<file path="config.mk">
export PLATFORM = asap7
export DESIGN_NAME = button_conditioner
export DESIGN_NICKNAME = d
export VERILOG_FILES = /design/src/rtl/button_conditioner.sv
export SDC_FILE = /design/constraint.sdc
export NUM_CORES = 1
export LEC_CHECK = 0
export ABC_AREA = 1
export BUFFER_PORTS_ARGS = -buffer_cell BUFx2_ASAP7_75t_R
export CORE_MARGIN = 1.2
export CORE_UTILIZATION = 40
export CORNER = TC
export DETAILED_ROUTE_END_ITERATION = 8
export MAX_ROUTING_LAYER = M5
export PLACE_DENSITY = 0.59
export SKIP_LAST_GASP = 1
export SYNTH_ARGS = -nofsm -noshare
export SYNTH_HDL_FRONTEND = slang
export SYNTH_SLANG_ARGS = --single-unit
</file>
<file path="constraint.sdc">
# times in ps, capacitances in fF
create_clock -name clk -period 790 [get_ports clk]
set_clock_uncertainty 5 [all_clocks]
set_input_delay 158 -clock clk [delete_from_list [all_inputs] [get_ports clk]]
set_output_delay 158 -clock clk [all_outputs]
set_load 1 [all_outputs]
</file>
<file path="src/rtl/button_conditioner.sv">
// Push-button conditioner: 2-flop sync, per-button debounce, press pulses and a packed status word.
// Define BUTTON_AUTOREPEAT_EN to build per-button hold counters that re-pulse btn_press while held.
module button_conditioner #(
    parameter int unsigned NUM_BUTTONS     = 4,
    parameter int unsigned DEBOUNCE_CYCLES = 500000,
    parameter bit          ACTIVE_LOW      = 1'b1,
    parameter int unsigned REPEAT_DELAY    = 25000000,
    parameter int unsigned REPEAT_PERIOD   = 5000000
) (
    input  logic                   clk,
    input  logic                   reset,
    input  logic [NUM_BUTTONS-1:0] btn_raw,
    output logic [NUM_BUTTONS-1:0] btn_level,
    output logic [NUM_BUTTONS-1:0] btn_press,
    output logic [31:0]            button_export
);

    localparam int unsigned            CntW    = $clog2(DEBOUNCE_CYCLES);
    localparam logic [CntW-1:0]        CntMax  = CntW'(DEBOUNCE_CYCLES - 1);
    localparam logic [NUM_BUTTONS-1:0] RawIdle = {NUM_BUTTONS{ACTIVE_LOW}};

    logic [NUM_BUTTONS-1:0] sync1_q, sync2_q;
    logic [NUM_BUTTONS-1:0] synced;
    logic [NUM_BUTTONS-1:0] stable_q, stable_d;
    logic [NUM_BUTTONS-1:0] stable_prev_q;
    logic [CntW-1:0]        cnt_q [NUM_BUTTONS];
    logic [CntW-1:0]        cnt_d [NUM_BUTTONS];
    logic [NUM_BUTTONS-1:0] edge_press;
    logic [NUM_BUTTONS-1:0] rep_fire;
    logic [7:0]             press_count_q, press_count_d;
    logic [7:0]             press_pop;
    logic [3:0]             last_idx_q, last_idx_d;
    logic                   seen_q, seen_d;
    logic [15:0]            level_ext;
    logic [31:0]            export_q, export_d;

    // Synchronizer idles at the released pin level so reset never looks like a press.
    always_ff @(posedge clk or posedge reset) begin
        if (reset) begin
            sync1_q <= RawIdle;
            sync2_q <= RawIdle;
        end else begin
            sync1_q <= btn_raw;
            sync2_q <= sync1_q;
        end
    end

    assign synced = ACTIVE_LOW ? ~sync2_q : sync2_q;

    always_comb begin
        stable_d = stable_q;
        for (int i = 0; i < NUM_BUTTONS; i++) begin
            cnt_d[i] = '0;
            if (synced[i] != stable_q[i]) begin
                if (cnt_q[i] == CntMax) begin
                    stable_d[i] = synced[i];
                end else begin
                    cnt_d[i] = cnt_q[i] + CntW'(1);
                end
            end
        end
    end

    always_ff @(posedge clk or posedge reset) begin
        if (reset) begin
            stable_q      <= '0;
            stable_prev_q <= '0;
            for (int i = 0; i < NUM_BUTTONS; i++) begin
                cnt_q[i] <= '0;
            end
        end else begin
            stable_q      <= stable_d;
            stable_prev_q <= stable_q;
            for (int i = 0; i < NUM_BUTTONS; i++) begin
                cnt_q[i] <= cnt_d[i];
            end
        end
    end

    assign edge_press = stable_q & ~stable_prev_q;

`ifdef BUTTON_AUTOREPEAT_EN
    localparam int unsigned RepMax = (REPEAT_DELAY > REPEAT_PERIOD) ? REPEAT_DELAY : REPEAT_PERIOD;
    localparam int unsigned HoldW  = $clog2(RepMax + 1);

    logic [HoldW-1:0]       hold_q [NUM_BUTTONS];
    logic [HoldW-1:0]       hold_d [NUM_BUTTONS];
    logic [NUM_BUTTONS-1:0] repeating_q, repeating_d;

    // hold counts cycles since the press edge (or the last repeat); it restarts at 1 after a
    // repeat so the firing cycle is the first cycle of the next period.
    always_comb begin
        rep_fire    = '0;
        repeating_d = '0;
        for (int i = 0; i < NUM_BUTTONS; i++) begin
            hold_d[i] = '0;
            if (stable_q[i]) begin
                rep_fire[i] = (hold_q[i] == (repeating_q[i] ? HoldW'(REPEAT_PERIOD)
                                                            : HoldW'(REPEAT_DELAY)));
                if (rep_fire[i]) begin
                    hold_d[i]      = HoldW'(1);
                    repeating_d[i] = 1'b1;
                end else begin
                    hold_d[i]      = hold_q[i] + HoldW'(1);
                    repeating_d[i] = repeating_q[i];
                end
            end
        end
    end

    always_ff @(posedge clk or posedge reset) begin
        if (reset) begin
            repeating_q <= '0;
            for (int i = 0; i < NUM_BUTTONS; i++) begin
                hold_q[i] <= '0;
            end
        end else begin
            repeating_q <= repeating_d;
            for (int i = 0; i < NUM_BUTTONS; i++) begin
                hold_q[i] <= hold_d[i];
            end
        end
    end
`else
    // Repeat timing is inert without auto-repeat; the mask folds to zero.
    assign rep_fire = {NUM_BUTTONS{(REPEAT_DELAY == 0) && (REPEAT_PERIOD == 0)}} & '0;
`endif

    assign btn_press = edge_press | rep_fire;

    always_comb begin
        press_pop = '0;
        for (int i = 0; i < NUM_BUTTONS; i++) begin
            press_pop = press_pop + 8'(btn_press[i]);
        end
        press_count_d = press_count_q + press_pop;

        last_idx_d = last_idx_q;
        seen_d     = seen_q;
        if (|btn_press) begin
            seen_d = 1'b1;
            for (int i = NUM_BUTTONS - 1; i >= 0; i--) begin
                if (btn_press[i]) begin
                    last_idx_d = 4'(i);
                end
            end
        end

        level_ext                  = '0;
        level_ext[NUM_BUTTONS-1:0] = stable_q;
        // Counter fields use next-state values so every field lags its event by one cycle.
        export_d = {3'b000, seen_d, last_idx_d, press_count_d, level_ext};
    end

    always_ff @(posedge clk or posedge reset) begin
        if (reset) begin
            press_count_q <= '0;
            last_idx_q    <= '0;
            seen_q        <= 1'b0;
            export_q      <= '0;
        end else begin
            press_count_q <= press_count_d;
            last_idx_q    <= last_idx_d;
            seen_q        <= seen_d;
            export_q      <= export_d;
        end
    end

    assign btn_level     = stable_q;
    assign button_export = export_q;

endmodule

</file>
==> results of run 1 <==
-- cell families after synthesis --
| group | after synthesis | synth area share [%] |
|---|---|---|
| AOI/OAI and AO/OA | 50 | 6.37 |
| DFF | 103 | 45.0 |
| and+or+nand+nor | 323 | 37.3 |
| buffers and inverters | 122 | 6.88 |
| adders and majority gates | 4 | 0.857 |
| xor gates and xnor gates | 19 | 3.51 |
| other | 2 | 0.101 |
-- power breakdown --
part           switching, mW  internal, mW  leakage [nW]
sequential           0.00222        0.0896          14.9
combinational         0.0122       0.00310          43.8
clock                 0.0519        0.0407          2.43
-- state kept, by name, indices dropped and copies added, names as in the netlist --
name           cells
last_idx_q         2
button_export      3
stable_prev_q      3
sync1_q            4
press_count_q      7
btn_level          4
cnt_q             76
sync2_q            4
-- final cells by class --
class / count / area [sq um] / share of cell area (%)
sequential: 103 / 39.0 / 40.0
inverter: 102 / 4.52 / 4.63
clock buffer: 13 / 1.65 / 1.69
timing repair buffer: 29 / 2.19 / 2.24
tie: 120 / 5.25 / 5.38
multi-input combinational: 396 / 41.6 / 42.6
tap: 106 / 3.09 / 3.17
clock inverter: 3 / 0.277 / 0.284
-- worst max path at each step --
stage | from | endpoint | slack (ps)
after floorplan | reset | sync1_q[0] | 222
after global placement | btn_level[1] | press_count_q[6] | 407
after detailed placement | btn_level[1] | press_count_q[6] | 400
after CTS | btn_level[1] | press_count_q[6] | 391
after global routing | btn_level[1] | press_count_q[6] | 377
final | btn_level[1] | press_count_q[6] | 396
-- layer usage --
layer  routed length [um]  track usage [%]
M5                     36             1.88
M4                     60             1.29
M6                      0                -
M7                      0                -
M2                    608             14.4
M3                    657             11.3
-- synthesized netlist by cell type, drive strengths merged --
cell	number	area share [%]
OR5	1	0.13
AND4	1	0.12
AND3	38	3.9
INV	102	5.2
NOR2	110	12
AND2	17	1.7
OR3	8	0.81
AO21	10	1.0
MAJ	1	0.15
OAI21	13	1.7
XNOR2	2	0.37
NAND3	21	4.3
NAND2	107	11
OR2	3	0.30
TIELO	1	0.050
AO32	1	0.13
FA	3	0.71
XOR2	17	3.1
NOR3	14	2.7
DFFASRHQN	103	45
OA21	5	0.59
TIEHI	1	0.050
AOI21	20	2.7
BUF	20	1.7
AOI211	1	0.20
OR4	3	0.35
-- metrics by stage --
step,total power [mW],utilization [%],cells,instance area [sq um]
after CTS,0.202,46.6,872,97.6
after detailed placement,0.110,45.7,856,95.7
after global placement,0.110,45.7,856,95.7
after floorplan,0.109,-,741,91.9
after global routing,0.208,46.6,872,97.6
final,0.200,46.6,872,97.6
-- worst max-delay path: stages, from the launching register on --
cell         delay, ps
DFFASRHQNx1         78
NOR2x1              39
FAx1                76
FAx1                51
FAx1                38
OR5x1               54
XOR2x2              34
==> results.sh, run 1 <==
export IMPL_pre_cts_slack_ps=400
export IMPL_port_buffers=28
export IMPL_cts_resized_gates=0
export IMPL_nNetsFinal=770
export IMPL_coreArea_sq_um=209
export IMPL_clkTransAtPathRegs_ps=30
export IMPL_diodes=0
export IMPL_mostFrequentLayoutCells="DFFASRHQNx1 (103), TIEHIx1 (103), NAND2x1 (102)"
export IMPL_slew_headroom_pct=47.3
export IMPL_fin_crit_ps=394
export IMPL_wl_um=1360
export IMPL_cts_tree="done"
export IMPL_worstHoldStart="sync1_q[2]"
export IMPL_die_x_um=17.1
export IMPL_worst_slack_ps=396
export IMPL_via_count=5159
export IMPL_drt_iter0_drc=128
export IMPL_r2r_start="btn_level[1]"
export IMPL_ys_ff_latch=103
export IMPL_clock_latency_ps=67
export IMPL_arrival_ps=438
export IMPL_grt_pass1_wl_um=2330
export IMPL_clockBufferDepth=2
export IMPL_synth_area_per_cell_sq_um=0.139
export IMPL_reg2reg_slack_ps=396
export IMPL_numCtsBuffers=9
export IMPL_r2r_end="press_count_q[6]"
export IMPL_dr_pass1_iters=3
export IMPL_tightest_slew_ps=169
export IMPL_drive_above_1_share_pct=14.8
export IMPL_p_leak_nw=61.2
export IMPL_syn_to_final_growth_pct=12.6
export IMPL_hold_viol_final=0
export IMPL_crit_fanout=5
export IMPL_cp_required_ps=835
export IMPL_clkSinkCount=103
export IMPL_gp_congestion=0.586
export IMPL_finalMaxSlewViolations=0
export IMPL_hold_class="flop to flop"
export IMPL_htree_num_levels=3
export IMPL_holdBufCountCts=0
export IMPL_ys_seq_area_share_pct=45.0
export IMPL_rsz0062_at_grt="false"
export IMPL_initial_utilization_pct=41.4
export IMPL_ant_nets=0
export IMPL_grt_use_total_pct=7.65
export IMPL_synth_area_sq_um=86.7
export IMPL_ir_worst_vdd_uv=680
export IMPL_fp_dieArea_sq_um=293
export IMPL_die_y_um=17.1
export IMPL_post_dp_hpwl_um=1040
export IMPL_rows=53
export IMPL_fmax_mhz=2540
export IMPL_grt_pass1_vias=4943
export IMPL_postCtsSetupBuffers=0
export IMPL_cts_root_buf="BUFx4"
export IMPL_cap_violations=0
export IMPL_grt_start_max_net_pins=54
export IMPL_critPathCaptureType="flop"
export IMPL_r2r_cells=6
export IMPL_route_detailed_drc=0
export IMPL_fill_cells=1070
export IMPL_min_period_over_period_pct=49.8
export IMPL_start_kind="flop"
export IMPL_synth_warnings=1
export IMPL_min_delay_path_depth=1
export IMPL_grt_ovfl_total=0
export IMPL_via_per_inst=5.92
export IMPL_synth_cell_types=33
export IMPL_synthCells=623
export IMPL_power_density_mw_per_mm2=2050
export IMPL_route_detailed_wl_per_inst_um=1.56
export IMPL_worst_setup_path_type="flop to flop"
export IMPL_fin_tns_setup_ps=0
export IMPL_status="finished clean"
export IMPL_hold_ws_ps=40.0
export IMPL_setup_violations=0
export IMPL_ioPinCount=46
export IMPL_whs_endpoint="sync2_q[2]"
Note: power is estimated with default switching activity, not from simulation.
==> inputs of run 2 (changes only) <==
--- a/config.mk
+++ b/config.mk
@@ -12,7 +12,7 @@
 export CORNER = TC
 export DETAILED_ROUTE_END_ITERATION = 8
 export MAX_ROUTING_LAYER = M5
-export PLACE_DENSITY = 0.59
+export PLACE_DENSITY = 0.61
 export SKIP_LAST_GASP = 1
 export SYNTH_ARGS = -nofsm -noshare
 export SYNTH_HDL_FRONTEND = slang
==> constraint.sdc (replaced) <==
# times in ps, capacitances in fF
create_clock -name clk -period 355 [get_ports clk]
set_clock_uncertainty 5 [all_clocks]
set_input_delay 71 -clock clk [delete_from_list [all_inputs] [get_ports clk]]
set_output_delay 71 -clock clk [all_outputs]
set_load 1 [all_outputs]
==> run 2 against run 1 <==
Compared with the run above:
- sequential power is 120% higher
- count of clock-buffer cells in the layout did not move
- design area up 1.5%
- via count up 1.9%
- sequential cell count did not move
- power rose by 120%
- critical path type unchanged
- largest cell class unchanged
- largest power group is now registers
==> results.sh, run 2 (synthesis results as in run 1) <==
export IMPL_ioPinCount=46
export IMPL_min_delay_path_depth=2
export IMPL_grt_ovfl_total=0
export IMPL_power_density_mw_per_mm2=4390
export IMPL_ant_nets=0
export IMPL_critPathMostFrequentCell="FAx1"
export IMPL_place_area_sq_um=96.7
export IMPL_route_detailed_wl_per_inst_um=1.60
export IMPL_setup_violations=0
export IMPL_clockBufferDepth=2
export IMPL_via_per_inst=5.91
export IMPL_status="finished clean"
export IMPL_place_inst=866
export IMPL_hold_class="input port to flop"
export IMPL_hold_viol_final=0
export IMPL_grt_start_max_net_pins=54
export IMPL_die_x_um=17.1
export IMPL_largest_reg_flops=76
export IMPL_crit_fanout=2
export IMPL_route_detailed_drc=0
export IMPL_nNetsFinal=787
export IMPL_syn_to_final_growth_pct=14.2
export IMPL_largestRegisters="cnt_q (76), press_count_q (7)"
export IMPL_grt_pass1_wl_um=2380
export IMPL_grt_use_total_pct=7.88
export IMPL_stdcell_count=889
export IMPL_total_power_mw=0.435
export IMPL_min_period_over_period_pct=98.7
export IMPL_via_count=5256
export IMPL_gp_congestion=0.537
export IMPL_arrival_ps=396
export IMPL_post_dp_hpwl_um=1110
export IMPL_cp_cell_sequence="INVx1, NOR2x1, FAx1, FAx1, FAx1, OR5x1, XOR2x2"
export IMPL_drive_above_1_share_pct=16.9
export IMPL_port_buffers=28
export IMPL_r2r_cells=7
export IMPL_numCtsBuffers=9
export IMPL_fin_crit_ps=350
export IMPL_clkTransAtPathRegs_ps=32
export IMPL_mostFrequentLayoutCells="DFFASRHQNx1 (103), TIEHIx1 (103), NAND2x1 (102)"
export IMPL_start_kind="flop"
export IMPL_dr_pass1_iters=3
export IMPL_crit_slowest_cell="FAx1"
export IMPL_worst_setup_path_type="flop to flop"
export IMPL_rows=53
export IMPL_coreArea_sq_um=209
export IMPL_fmax_mhz=2850
export IMPL_tightest_slew_ps=175
export IMPL_top_register="cnt_q"
export IMPL_drt_iter0_drc=115
export IMPL_cts_root_buf="BUFx4"
export IMPL_diodes=0
export IMPL_wl_um=1420
export IMPL_htree_num_levels=3
export IMPL_cp_required_ps=401
export IMPL_die_y_um=17.1
export IMPL_p_leak_nw=63.9
export IMPL_initial_utilization_pct=41.4
export IMPL_clock_latency_ps=69
export IMPL_fp_dieArea_sq_um=293
export IMPL_grt_pass1_vias=4992
export IMPL_critPathCaptureType="flop"
export IMPL_rsz0062_at_grt="true"
export IMPL_cap_violations=0
export IMPL_fin_area_sq_um=99.1
export IMPL_cts_tree="done"
export IMPL_clkSinkCount=103
export IMPL_cp_slowest_stage_delay_ps=66
export IMPL_slew_headroom_pct=45.2
export IMPL_ir_worst_vdd_uv=2070
export IMPL_finalMaxSlewViolations=0
[run 2: cell types whose count changed in the layout (fill, tap and decap cells not counted)]
cell / previous run / this run
BUFx8: 3 / 1
INVx4: 0 / 1
BUFx2: 28 / 34
INVx3: 2 / 1
INVx5: 2 / 1
BUFx3: 0 / 12
INVx6: 0 / 1
BUFx6f: 1 / 2
NOR2x2: 10 / 12
NOR2x1: 100 / 98
[run 2: cell type report]
| class | count | area (sq um) |
|---|---|---|
| clock buffer | 13 | 1.44 |
| clock inverter | 3 | 0.306 |
| fill | 1069 | 110 |
| inverter | 102 | 4.52 |
| multi-input combinational | 396 | 41.7 |
| sequential | 103 | 39.0 |
| tap | 106 | 3.09 |
| tie | 120 | 5.25 |
| timing repair buffer | 46 | 3.67 |
[run 2: critical path, delay by kind of cell, from the launching register on]
kind                       cells  cell delay, ps
buffers and inverters          1              17
and+or+nand+nor                2              69
xor gates and xnor gates       1              34
adders and majority gates      3             150
DFF                            1              60
[run 2: worst paths after layout]
path                                   from          endpoint  slack (ps)
setup reg to reg           stable_prev_q[0]  press_count_q[6]           5
hold / removal                   btn_raw[3]        sync1_q[3]          10
hold reg to reg                  sync1_q[1]        sync2_q[1]          40
setup / recovery           stable_prev_q[0]  press_count_q[6]           5
min in group asynchronous             reset          cnt_q[7]          32
max in group asynchronous             reset         cnt_q[30]         207
[run 2: power breakdown]
group | internal, mW | total [mW] | switching, mW | leakage [nW]
Clock | 0.0778 | 0.195 | 0.117 | 2.14
Sequential | 0.199 | 0.204 | 0.00491 | 14.9
Combinational | 0.00807 | 0.0357 | 0.0276 | 46.8
Total | 0.285 | 0.435 | 0.150 | 63.9
[run 2: routing by layer]
| metal | vias to the layer above | track usage [%] | wire, um |
|---|---|---|---|
| M2 | 2980 | 13.2 | 558 |
| M3 | 160 | 13.0 | 760 |
| M4 | 42 | 1.70 | 58 |
| M6 | 0 | - | 0 |
| M7 | - | - | 0 |
| M1 | 2074 | - | - |
| M5 | 0 | 1.54 | 42 |
[run 2: metrics by stage]
stage	hold slack (ps)	worst slack (ps)	utilization, %	setup TNS, ps
floorplan	41.6	0.602	-	0
global placement	42.6	13.5	46.2	0
detailed placement	42.4	5.43	46.2	0
CTS	6.63	-1.84	47.2	-1.84
global route	3.34	-10.4	47.3	-41.5
finish	9.96	4.63	47.3	0
[run 2: timing repair]
action,in CTS,in global routing
pin swaps,0,5
setup buffers,0,3
resized for setup,0,1
hold buffers,4,0
endpoints found under the hold margin,4,0
gates cloned,0,0
endpoints found under the setup margin,1,4
==> inputs of run 3 (changes only) <==
--- a/config.mk
+++ b/config.mk
@@ -13,6 +13,7 @@
 export DETAILED_ROUTE_END_ITERATION = 8
 export MAX_ROUTING_LAYER = M5
 export PLACE_DENSITY = 0.61
+export SETUP_SLACK_MARGIN = 50.0
 export SKIP_LAST_GASP = 1
 export SYNTH_ARGS = -nofsm -noshare
 export SYNTH_HDL_FRONTEND = slang
==> run 3 against run 2 <==
Compared with the run above:
- wire length up 1.3%
- fmax increased by 3.0%
- setup slack improved by 10 ps
- critical path depth unchanged
- sequential cell count unchanged
- global-route usage barely moved
- via count is 1.4% higher
- non-clock buffer count is 1 higher
- combinational power hardly changed
- power increased by 1.3%
- critical endpoint unchanged
- largest cell class unchanged
==> results.sh, run 3 (synthesis results as in run 1) <==
export IMPL_coreArea_sq_um=209
export IMPL_wl_um=1440
export IMPL_drt_iter0_drc=99
export IMPL_dr_pass1_iters=2
export IMPL_fill_cells=1124
export IMPL_r2r_end="press_count_q[6]"
export IMPL_diodes=0
export IMPL_syn_to_final_growth_pct=14.7
export IMPL_arrival_ps=388
export IMPL_largest_reg_flops=76
export IMPL_numCtsBuffers=9
export IMPL_port_buffers=28
export IMPL_worst_setup_path_type="flop to flop"
export IMPL_fp_dieArea_sq_um=293
export IMPL_ir_worst_vdd_uv=1610
export IMPL_clkTransAtPathRegs_ps=31
export IMPL_hold_class="input port to flop"
export IMPL_finalMaxSlewViolations=0
export IMPL_critPathCaptureType="flop"
export IMPL_grt_pass1_vias=5026
export IMPL_min_period_over_period_pct=95.8
export IMPL_cap_violations=0
export IMPL_via_per_inst=5.99
export IMPL_whs_endpoint="sync1_q[3]"
export IMPL_fin_area_sq_um=99.5
export IMPL_htree_num_levels=3
export IMPL_rsz0062_at_grt="true"
export IMPL_initial_utilization_pct=41.4
export IMPL_start_kind="flop"
export IMPL_wl_m3_um=739
export IMPL_critPathLaunch="stable_prev_q[0]"
export IMPL_post_dp_hpwl_um=1110
export IMPL_worst_slack_ps=14.9
export IMPL_die_x_um=17.1
export IMPL_crit_fanout=2
export IMPL_route_detailed_wl_per_inst_um=1.62
export IMPL_gp_congestion=0.610
export IMPL_grt_ovfl_total=0
export IMPL_r2r_cells=7
export IMPL_routed_top_layer="M5"
export IMPL_reg2reg_slack_ps=15
export IMPL_p_leak_nw=64.8
export IMPL_ant_nets=0
export IMPL_largestRegisters="cnt_q (76), press_count_q (7)"
export IMPL_via_count=5332
export IMPL_drive_above_1_share_pct=17.3
export IMPL_rows=53
export IMPL_cp_required_ps=403
export IMPL_fin_tns_setup_ps=0
export IMPL_ioPinCount=46
export IMPL_mostFrequentLayoutCells="DFFASRHQNx1 (103), TIEHIx1 (103), NAND2x1 (102)"
export IMPL_grt_pass1_wl_um=2350
export IMPL_m4_length_um=67
export IMPL_cts_tree="done"
export IMPL_cts_root_buf="BUFx4"
export IMPL_fin_crit_ps=340
export IMPL_slew_headroom_pct=68.3
export IMPL_clockBufferDepth=2
export IMPL_r2r_start="stable_prev_q[0]"
export IMPL_fmax_mhz=2940
export IMPL_min_delay_path_depth=2
export IMPL_grt_start_max_net_pins=32
export IMPL_fin_util_pct=47.5
export IMPL_place_area_sq_um=96.7
export IMPL_power_density_mw_per_mm2=4430
export IMPL_worstHoldStart="btn_raw[3]"
export IMPL_wirelength_m2_um=588
export IMPL_die_y_um=17.1
export IMPL_clkSinkCount=103
export IMPL_tightest_slew_ps=102
export IMPL_hold_viol_final=0
export IMPL_route_detailed_drc=0
export IMPL_grt_use_total_pct=7.84
export IMPL_status="finished clean"
export IMPL_top_register="cnt_q"
export IMPL_nNetsFinal=788
export IMPL_pre_cts_slack_ps=8.87
export IMPL_setup_violations=0
export IMPL_clock_latency_ps=68
## run 3: cell types whose count changed in the layout (fill, tap and decap cells not counted)
cell,before,now
INVx4,1,2
INVx1,99,97
BUFx2,34,32
INVx5,1,0
BUFx8,1,2
NOR2x1,98,97
BUFx6f,2,4
INVx2,2,4
NOR2x2,12,13
## run 3: report_power, final
part	internal, mW	total, mW	leakage, nW	switching (mW)
Clock	0.0840	0.201	2.29	0.117
Sequential	0.199	0.204	14.9	0.00499
Combinational	0.00824	0.0356	47.5	0.0273
## run 3: area by class of cell
class | instances | area (sq um) | area share [%]
multi-input cells | 396 | 41.8 | 42.0
inverters | 102 | 4.55 | 4.57
flip-flops and latches | 103 | 39.0 | 39.3
repair buffers | 47 | 3.89 | 3.91
well taps | 106 | 3.09 | 3.11
clock buffers | 13 | 1.55 | 1.55
clock inverters | 3 | 0.292 | 0.293
tie cells | 120 | 5.25 | 5.28
## run 3: worst max-delay path, cell delays in order, from the launching register on
cell and delay [ps]:
DFFASRHQNx1 65, INVx2 16, NOR2x2 14, FAx1 59, FAx1 50, FAx1 33
OR5x1 50, XOR2x2 35
## run 3: worst max path at each step
stage / to / cells past startpoint
after floorplan: press_count_q[6] / 6
after global placement: button_export[23] / 9
after detailed placement: press_count_q[5] / 9
after CTS: press_count_q[6] / 7
after global routing: press_count_q[6] / 7
final: press_count_q[6] / 7
## run 3: what timing repair did
action	in CTS	in global routing
hold endpoints to repair	4	0
gates resized for setup	3	4
setup buffers	2	3
pin swaps	2	0
hold buffers	4	0
endpoints found under the setup margin	6	8
## run 3: metrics by stage
step | hold slack [ps] | std cells | power, mW
after global routing | 5.80 | 890 | 0.458
final | 10.5 | 890 | 0.441
after global placement | 42.5 | 865 | 0.246
after floorplan | 41.6 | 741 | 0.243
after CTS | 8.24 | 887 | 0.445
after detailed placement | 42.0 | 865 | 0.246
## run 3: per-layer routing
metal | vias to the layer above | global-route usage (%)
M1 | 2076 | -
M2 | 3053 | 13.4
M3 | 163 | 12.4
M4 | 40 | 1.48
M5 | 0 | 2.13
M6 | 0 | -
M7 | - | -
